File: config.mk
export PLATFORM = asap7
export DESIGN_NAME = cond_unit
export DESIGN_NICKNAME = d
export VERILOG_FILES = /design/src/rtl/cond_unit_pkg.sv /design/src/rtl/cond_unit_check.sv /design/src/rtl/cond_unit.sv
export SDC_FILE = /design/constraint.sdc
export NUM_CORES = 1
export LEC_CHECK = 0
export ABC_AREA = 1
export BUFFER_PORTS_ARGS = -buffer_cell BUFx2_ASAP7_75t_R
export CAP_MARGIN = 20
export CORE_MARGIN = 1
export CORE_UTILIZATION = 50
export CORNER = TC
export CTS_CLUSTER_DIAMETER = 5
export DETAILED_ROUTE_END_ITERATION = 16
export PLACE_DENSITY = 0.77
export RECOVER_POWER = 25
export SLEW_MARGIN = 10
export SYNTH_ARGS = -nofsm -noshare
export SYNTH_HDL_FRONTEND = slang
export SYNTH_SLANG_ARGS = --single-unit
File: constraint.sdc
# times in ps, capacitances in fF
create_clock -name clk -period 440 [get_ports clk]
set_clock_uncertainty 20 [all_clocks]
set_input_delay 132 -clock clk [delete_from_list [all_inputs] [get_ports clk]]
set_output_delay 132 -clock clk [all_outputs]
set_load 2 [all_outputs]
File: src/rtl/cond_unit_pkg.sv
`default_nettype none
// ============================================================================
// Module : cond_unit_pkg
// Brief  : Condition codes, NZCV bit positions and FlagW encodings shared by
//          the condition unit and its evaluator.
// Rev    : 1.0  initial release
// ============================================================================
package cond_unit_pkg;

    localparam logic [3:0] COND_EQ = 4'b0000;
    localparam logic [3:0] COND_NE = 4'b0001;
    localparam logic [3:0] COND_CS = 4'b0010;
    localparam logic [3:0] COND_CC = 4'b0011;
    localparam logic [3:0] COND_MI = 4'b0100;
    localparam logic [3:0] COND_PL = 4'b0101;
    localparam logic [3:0] COND_VS = 4'b0110;
    localparam logic [3:0] COND_VC = 4'b0111;
    localparam logic [3:0] COND_HI = 4'b1000;
    localparam logic [3:0] COND_LS = 4'b1001;
    localparam logic [3:0] COND_GE = 4'b1010;
    localparam logic [3:0] COND_LT = 4'b1011;
    localparam logic [3:0] COND_GT = 4'b1100;
    localparam logic [3:0] COND_LE = 4'b1101;
    localparam logic [3:0] COND_AL = 4'b1110;
    localparam logic [3:0] COND_NV = 4'b1111;

    localparam int FLAG_N = 3;
    localparam int FLAG_Z = 2;
    localparam int FLAG_C = 1;
    localparam int FLAG_V = 0;

    localparam logic [1:0] FLAGW_NONE = 2'b00;
    localparam logic [1:0] FLAGW_CV   = 2'b01;
    localparam logic [1:0] FLAGW_NZ   = 2'b10;
    localparam logic [1:0] FLAGW_ALL  = 2'b11;

endpackage : cond_unit_pkg
`default_nettype wire

File: src/rtl/cond_unit_check.sv
`default_nettype none
// ============================================================================
// Module : cond_check
// Brief  : Purely combinational evaluator of a 4-bit condition field against
//          a stored NZCV flag vector.
// Rev    : 1.0  initial release
// ============================================================================
module cond_check
    import cond_unit_pkg::*;
#(
    parameter int FLAG_W      = 4,
    parameter int UNDEF_NEVER = 1
) (
    input  logic [3:0]        i_cond,
    input  logic [FLAG_W-1:0] i_flags,
    output logic              o_cond_ex,
    output logic              o_cond_undef
);

    localparam logic c_undef_never = (UNDEF_NEVER != 0);

    logic w_n;
    logic w_z;
    logic w_c;
    logic w_v;
    logic w_ge;

    assign w_n  = i_flags[FLAG_N];
    assign w_z  = i_flags[FLAG_Z];
    assign w_c  = i_flags[FLAG_C];
    assign w_v  = i_flags[FLAG_V];
    assign w_ge = (w_n == w_v);

    always_comb begin
        o_cond_ex = 1'b0;
        case (i_cond)
            COND_EQ: o_cond_ex = w_z;
            COND_NE: o_cond_ex = !w_z;
            COND_CS: o_cond_ex = w_c;
            COND_CC: o_cond_ex = !w_c;
            COND_MI: o_cond_ex = w_n;
            COND_PL: o_cond_ex = !w_n;
            COND_VS: o_cond_ex = w_v;
            COND_VC: o_cond_ex = !w_v;
            COND_HI: o_cond_ex = w_c && !w_z;
            COND_LS: o_cond_ex = !w_c || w_z;
            COND_GE: o_cond_ex = w_ge;
            COND_LT: o_cond_ex = !w_ge;
            COND_GT: o_cond_ex = !w_z && w_ge;
            COND_LE: o_cond_ex = w_z || !w_ge;
            COND_AL: o_cond_ex = 1'b1;
            COND_NV: o_cond_ex = !c_undef_never;
            default: o_cond_ex = 1'b0;
        endcase
    end

    assign o_cond_undef = c_undef_never && (i_cond == COND_NV);

endmodule : cond_check
`default_nettype wire

File: src/rtl/cond_unit.sv
`default_nettype none
// ============================================================================
// Module : cond_unit
// Brief  : NZCV flag register, condition evaluation and write-strobe gating
//          for the ARM-style datapath.
// Rev    : 1.0  initial release
// ============================================================================
module cond_unit
    import cond_unit_pkg::*;
#(
    parameter int FLAG_W      = 4,
    parameter int UNDEF_NEVER = 1
) (
    input  logic              clk,
    input  logic              reset,
    input  logic [3:0]        Cond,
    input  logic [FLAG_W-1:0] ALUFlags,
    input  logic [1:0]        FlagW,
    input  logic              PCS,
    input  logic              RegW,
    input  logic              MemW,
    input  logic              NoWrite,
    output logic              PCSrc,
    output logic              RegWrite,
    output logic              MemWrite,
    output logic              CondEx,
    output logic              CondExReg,
    output logic [FLAG_W-1:0] Flags,
    output logic              CondUndef
);

    logic [FLAG_W-1:0] r_flags;
    logic              r_cond_ex_reg;
    logic              w_cond_ex;
    logic              w_cond_undef;
    logic              w_upd_nz;
    logic              w_upd_cv;

    // Evaluated on the stored flags only, so an instruction never sees its own update.
    cond_check #(
        .FLAG_W      (FLAG_W),
        .UNDEF_NEVER (UNDEF_NEVER)
    ) u_cond_check (
        .i_cond       (Cond),
        .i_flags      (r_flags),
        .o_cond_ex    (w_cond_ex),
        .o_cond_undef (w_cond_undef)
    );

    assign w_upd_nz = FlagW[1] && w_cond_ex;
    assign w_upd_cv = FlagW[0] && w_cond_ex;

    always_ff @(posedge clk or posedge reset) begin
        if (reset) begin
            r_flags       <= '0;
            r_cond_ex_reg <= 1'b0;
        end else begin
            if (w_upd_nz) begin
                r_flags[FLAG_N] <= ALUFlags[FLAG_N];
                r_flags[FLAG_Z] <= ALUFlags[FLAG_Z];
            end
            if (w_upd_cv) begin
                r_flags[FLAG_C] <= ALUFlags[FLAG_C];
                r_flags[FLAG_V] <= ALUFlags[FLAG_V];
            end
            r_cond_ex_reg <= w_cond_ex;
        end
    end

    assign PCSrc     = PCS  && w_cond_ex;
    assign MemWrite  = MemW && w_cond_ex;
    assign RegWrite  = RegW && w_cond_ex && !NoWrite;
    assign CondEx    = w_cond_ex;
    assign CondExReg = r_cond_ex_reg;
    assign Flags     = r_flags;
    assign CondUndef = w_cond_undef;

endmodule : cond_unit
`default_nettype wire
* After elaboration in Yosys (flattened, before gate mapping)
Index checks and enable logic that the tools add are counted.
Word-level totals: memories 0, latch bits 0, register bits 5, word-level logic and storage cells 37, bits in writable memories 0, input port bits 16, ROM bits 0
Cells by class: divide/modulo/power cells 0, magnitude comparators 0, $mul 0, shift operators 0, bitwise gates (word level) 0, reduce and logical (&&, ||, !) cells 17, mux-type cells 1, add/sub/neg operators 0, equal/unequal tests 16
Operators with widths (count):
- 4-bit equality test, second input constant | 8
- 4-bit by 3-bit equality test with 1-bit output, second input constant | 4
- 1-bit one-hot mux with 16 select lines | 1
- 4-bit by 2-bit equality test with 1-bit output, second input constant | 2
- 1-bit logical AND | 8
- 1-bit logical NOT | 6
- 4-bit by 1-bit equality test with 1-bit output, second input constant | 1
- 4-bit logical NOT | 1
- 1-bit logical OR | 2
- 1-bit equality test | 1

* Depth between registers and ports, before layout
Gate-level depths: netlist of the first run.
depth in word-level cells 6, gate-level depth with buffers 11, depth with buffers taken out 10

* By module
Synthesis of the first run repeated with hierarchy kept, for this count alone.
Unflattened totals: cells, all modules 81, area total of the unflattened synthesis 9.200 sq um
By module, submodules not included:
- cond_unit | times used 1, cells an instance 33, area each 4.636 sq um
- cond_check | times used 1, cells an instance 48, area each 4.564 sq um

* Worst setup path after synthesis of the first run
OpenSTA, ideal clock, no wires.
path kind input -> output, start in Cond[1], end out RegWrite, setup slack -10.8 ps, data arrival time 298.8 ps, stages on the path 8, buffers on the path 1, cell sequence BUFx6f INVx3 AND3x2 OAI21x1 NAND3x2 NOR2x2 INVx6 AND3x4
Between the ends: cells in the longest elaborated chain, start to end 4, elaborated cells between the ends (all ways) 19, those cells by class 15 x eq/ne; 1 x mux; 3 x reduce/logical
RTL lines:
- start, declared | RTL line cond_unit.sv:16 | input logic [3:0] Cond,
- 4-bit equality test, or another cell as far along | RTL line cond_unit_check.sv:36 | case (i_cond)
- 1-bit one-hot mux with 16 select lines * | RTL line cond_unit_check.sv:36
- net CondEx | RTL line cond_unit.sv:26 | output logic CondEx,
- 1-bit logical AND * (2 in series) | RTL line cond_unit.sv:72 | assign RegWrite = RegW && w_cond_ex && !NoWrite;
- end, declared | RTL line cond_unit.sv:24 | output logic RegWrite,
Mark *: on every way through the listed nets, which the timed path passes. The rest lies on a longest branch.

* Worst setup path after layout of the first run
start in Cond[3], end out RegWrite
Between the ends: cells in the longest elaborated chain, start to end 4, elaborated cells between the ends (all ways) 19, those cells by class 15 x eq/ne; 1 x mux; 3 x reduce/logical
RTL lines (RTL line):
- 4-bit equality test, or another cell as far along | cond_unit_check.sv:36
- 1-bit one-hot mux with 16 select lines * | cond_unit_check.sv:36
- 1-bit logical AND * (2 in series) | cond_unit.sv:72
Mark *: on every way between the ends. The rest lies on a longest branch, timed or not.

==> impl_metrics.ini, run 1 <==
[worst_setup_path]
worst_setup_path_start_kind = primary input
cp.arrival_ps = 318
end_kind = primary output
worstSetupStartpoint = Cond[3]
path_class = primary input to primary output
cp_max_fo = 4
r2r_start = Flags[0]$_DFFE_PP0P_
required_ps = 288

[run_status]
status = finished, violations left
violations = setup timing

[clock_network]
cts_buffers = 3
clkLatencyLatePin_ps = 36
path_clk_slew_ps = 13
clock_sink_count = 5
cts_buffer_depth = 2
htreeDepth = 1
cts_tree = built
ctsHoldBuffers = 0
cts_root_buf = BUFx2

[logic_synthesis]
synth_top_area_frac = 0.149
yosys.area.top_type = DFFASRHQNx1
postSynthCellCount = 108
avgSynthCellArea_um2 = 0.118
synth_seq_area_share = 0.149
netlist_area_um2 = 12.7
yosys-top-cells-count = INVx1, NAND2x1, NOR2x1
async_flop_share = 1.00
synth_seq_cells = 5
ys_warn_count = 1
synth_cell_types = 26
yosysMostFrequentCell = INVx1
synth_flop_cell = DFFASRHQNx1
netlist_top_cells_area = DFFASRHQNx1, OAI21x1, NAND2x1

[sta]
fin_tns_setup_ps = -102
finalCriticalPeriod_ps = 470
hold_viol_final = 0
period_share = 1.07
setup_viol = 4
tightest_slew_ps = 72.4
setup_ws_ps = -30.0
fmax_ghz = 2.13
slew_violations = 0
rsz0062_at_grt = yes
relSlewSlack = 0.774

[route]
avgViaCountPerCell = 5.16
vias = 1017
wl_per_cell_um = 1.36
drtIter0Drc = 11
wl_um = 268
drt_pre_antenna_iters = 2
ant_nets = 0
drc = 0

[worst_hold_path]
min_from = Flags[3]$_DFFE_PP0P_
hp-class = flop to flop

[floorplanning]
io_pins = 26
dieArea_um2 = 49.7
die_h_um = 7.05
die_w_um = 7.05
start_util = 0.522
rows = 18
core_um2 = 24.4

[finish]
final_nets = 178
finalNonFillerCells = 197
drive_above_1_share = 0.516
fillers = 112
post-route-util = 0.766
antenna_cells = 0
area_growth_pct = 46.8
fin_area_um2 = 18.7

[global_routing]
use_m4 = 0.0192
overflow = 0
grt_max_degree = 10
grt_usage = 0.0692
grt_use_m2 = 0.147
grt_use_m3 = 0.142
grt_pass1_wl_um = 445
grt_pass1_vias = 1078
grt.busiest_layer = M2

[placement]
gp_congestion = 0.501
dpl.cell_count = 190
hpwl_um = 226
portBuffers = 25
place_area_um2 = 17.2

[power]
p_per_area_nw_per_um2 = 8790
peakVddDrop_v = 0.00345
power.leakage_nw = 16.3

[job]
maxCapViolations = 0
## where the power goes
group,total [mW],internal [mW],switching [mW]
Combinational,0.115,0.0518,0.0634
Sequential,0.0342,0.0222,0.0120
Clock,0.0150,0.00910,0.00591
## logic make-up after synthesis
group | share of synthesized area
and+or+nand+nor | 0.469
buffers and inverters | 0.156
DFF | 0.149
xor gates and xnor gates | 0.0263
other | 0.00343
AOI/OAI and AO/OA | 0.197
## critical path, cell delays in order
cell     delay, ps
BUFx12f         15
INVx3           11
NAND2x2         13
BUFx3           20
AOI21x1         16
AOI21x1         13
NAND2x1         21
NOR2x2          21
INVx6           12
AND3x4          25
BUFx6f          16
## placed cells by master (no fill, tap or decap)
master / count
INVx5: 2
INVx6: 1
NOR3x1: 2
XOR2x2: 1
TIEHIx1: 5
INVx2: 6
NAND3x1: 5
AOI21x1: 9
INVx3: 1
NAND2x1: 12
NOR2x2: 5
BUFx12f: 3
DFFASRHQNx1: 5
BUFx6f: 5
AND2x4: 3
NOR2x1: 12
BUFx3: 24
XNOR2x1: 1
INVx1: 15
AOI211x1: 1
BUFx2: 21
NAND3x2: 1
AND3x4: 1
AND3x2: 1
NAND2x2: 8
OAI21x1: 11
## worst paths after layout
path,end,slack (ps),cells past startpoint
setup / recovery,RegWrite,-30,11
max in group asynchronous,Flags[3]$_DFFE_PP0P_,306,2
setup reg to reg,Flags[2]$_DFFE_PP0P_,130,8
hold / removal,Flags[3]$_DFFE_PP0P_,76,3
hold reg to reg,Flags[3]$_DFFE_PP0P_,76,3
min in group asynchronous,Flags[1]$_DFFE_PP0P_,82,2
## flip-flops by register name (all words and copies together) (netlist names)
register / count
Flags: 4
CondExReg: 1
## timing repair
item / CTS / global route
endpoints found under the setup margin: 4 / 4
hold endpoints to repair: 0 / 0
setup buffers: 2 / 1
pin swaps: 7 / 5
gates resized for setup: 26 / 1
## layout make-up
cell class	instances	area [um^2]	area share
Sequential cell	5	1.90	0.101
Tap cell	36	1.05	0.0561
Tie cell	5	0.219	0.0117
Clock buffer	4	0.292	0.0156
Timing Repair Buffer	49	4.86	0.260
Inverter	25	1.40	0.0748
Multi-Input combinational cell	73	9.00	0.481
## per-stage QoR
step	hold slack [ps]	worst slack (ps)	total power, mW
2_1_floorplan	71.1	-8.65	0.114
3_3_place_gp	74.9	-54.9	0.140
3_5_place_dp	75.8	-58.1	0.141
4_1_cts	75.9	-29.1	0.164
5_1_grt	79.4	-36.0	0.170
6_report	75.6	-30.0	0.164
## per-layer routing
metal  wire [um]  vias up  share of wire
M1             -      423              -
M2            95      525           0.35
M3           139       51           0.52
M4            17       18          0.063
M5            16        0          0.060
M6             0        0              0
M7             0        -              0
Power figures use the tool's default switching activity.
==> run 2: changes to the inputs <==
SKIP_CTS_REPAIR_TIMING = 1   (was unset)
==> run 2 against run 1 <==
The run still ends with setup timing unresolved. Flip-flop and latch count unchanged. Sequential power about the same. Sequential share of layout area down 0.055 points. Combinational power about the same. Critical path type unchanged. Register-to-register slack worse by 14 ps. Final cell count unchanged. Highest routed layer unchanged. Setup slack worse by 1.0 ps. Wire length up 4.5%.
==> impl_metrics.ini, run 2 (synthesis results as in run 1) <==
[sta]
setup_ws_ps = -31.0
relSlewSlack = 0.768
finalCriticalPeriod_ps = 471
tightest_slew_ps = 74.2
setup_viol = 4
fmax_ghz = 2.12
slew_violations = 0
hold_viol_final = 0
rsz0062_at_grt = yes
period_share = 1.07

[power]
switching_share = 0.499
pwr-share-clk = 0.092
pwr-share-comb = 0.699
power.leakage_nw = 16.5
power.switching_uw = 81.7
p_int_uw = 82.2
peakVddDrop_v = 0.00333
p_per_area_nw_per_um2 = 8710
seq_power_share = 0.209

[clock_network]
htreeDepth = 1
cts_buffers = 3
cts_root_buf = BUFx2
path_clk_slew_ps = 12
clkLatencyLatePin_ps = 36
cts_tree = built
cts_buffer_depth = 2
clock_sink_count = 5

[worst_setup_path]
end_kind = primary output
cp_max_fo = 6
cp.arrival_ps = 319
path_class = primary input to primary output
required_ps = 288
worst_setup_path_start_kind = primary input
slowest_stage = AND3x4
max_stage_delay_ps = 25
path_cells = BUFx12f > NAND2x2 > AOI21x1 > INVx1 > OAI21x1 > NAND3x2 > NOR2x2 > INVx6 > AND3x4 > BUFx6f

[route]
ant_nets = 0
drt_pre_antenna_iters = 2
drtIter0Drc = 32
wl_um = 280
vias = 988
drc = 0
wl_per_cell_um = 1.42
avgViaCountPerCell = 5.02

[run_status]
violations = setup timing
status = finished, violations left

[placement]
gp_congestion = 0.501
hpwl_um = 226
portBuffers = 25
dpl.cell_count = 190

[floorplanning]
rows = 18
dieArea_um2 = 49.7
start_util = 0.522
core_um2 = 24.4
die_h_um = 7.05
die_w_um = 7.05
io_pins = 26

[job]
maxCapViolations = 0

[global_routing]
grt_pass1_wl_um = 418
grt_usage = 0.0648
grt_pass1_vias = 1063
grt_max_degree = 10
overflow = 0

[worst_hold_path]
hp-class = flop to flop

[finish]
final_nets = 178
finalNonFillerCells = 197
antenna_cells = 0
largest_register_ffs = 4
area_growth_pct = 47.6
mostFrequentLayoutCell = BUFx3
layout_common_cells = BUFx3, BUFx2, INVx1, NAND2x1, NOR2x1
drive_above_1_share = 0.516
post-route-util = 0.771
-- run 2: final timing paths --
kind	end	start	depth (start not counted)	slack [ps]
worst max-delay path	RegWrite	Cond[3]	10	-31
worst min-delay path	Flags[3]$_DFFE_PP0P_	Flags[3]$_DFFE_PP0P_	3	76
worst max register to register	Flags[2]$_DFFE_PP0P_	Flags[0]$_DFFE_PP0P_	9	116
worst min register to register	Flags[3]$_DFFE_PP0P_	Flags[3]$_DFFE_PP0P_	3	76
max in group asynchronous	Flags[2]$_DFFE_PP0P_	reset	2	306
min in group asynchronous	Flags[1]$_DFFE_PP0P_	reset	2	80
-- run 2: final cells by class --
type | instances | area (um^2)
Clock buffer | 4 | 0.292
Multi-Input combinational cell | 73 | 9.00
Fill cell | 121 | 5.60
Tap cell | 36 | 1.05
Inverter | 25 | 1.40
Tie cell | 5 | 0.219
Timing Repair Buffer | 49 | 4.96
Sequential cell | 5 | 1.90
-- run 2: metrics by stage --
step / hold slack, ps / TNS [ps] / setup slack [ps] / area (um^2) / total power [mW]
after floorplan: 71.1 / -15.5 / -8.65 / 13.2 / 0.114
after global placement: 74.9 / -188 / -54.9 / 17.2 / 0.140
after detailed placement: 75.8 / -202 / -58.1 / 17.2 / 0.141
after CTS: 75.9 / -207 / -59.3 / 17.5 / 0.156
after global routing: 78.9 / -117 / -37.2 / 18.8 / 0.169
final: 76.2 / -92.5 / -31.0 / 18.8 / 0.164
-- run 2: critical path: cells and delay by family --
kind            cells  cell delay [ps]
compound gates      2               34
simple gates        4               90
buf+inv             4               59
-- run 2: power groups by stage --
stage                     Sequential [mW]  Clock, mW  Combinational [mW]
final                              0.0342     0.0151               0.115
after detailed placement           0.0343          0               0.107
after global routing               0.0349     0.0156               0.119
after CTS                          0.0341     0.0149               0.108
after global placement             0.0341          0               0.106
after floorplan                    0.0281          0              0.0863
-- run 2: metal layers --
metal	vias to the layer above	wire length [um]	GRT usage
M3	48	143	0.134
M6	0	0	0
M5	0	21	0.0282
M7	-	0	0
M1	424	-	-
M2	496	98	0.136
M4	20	16	0.0175
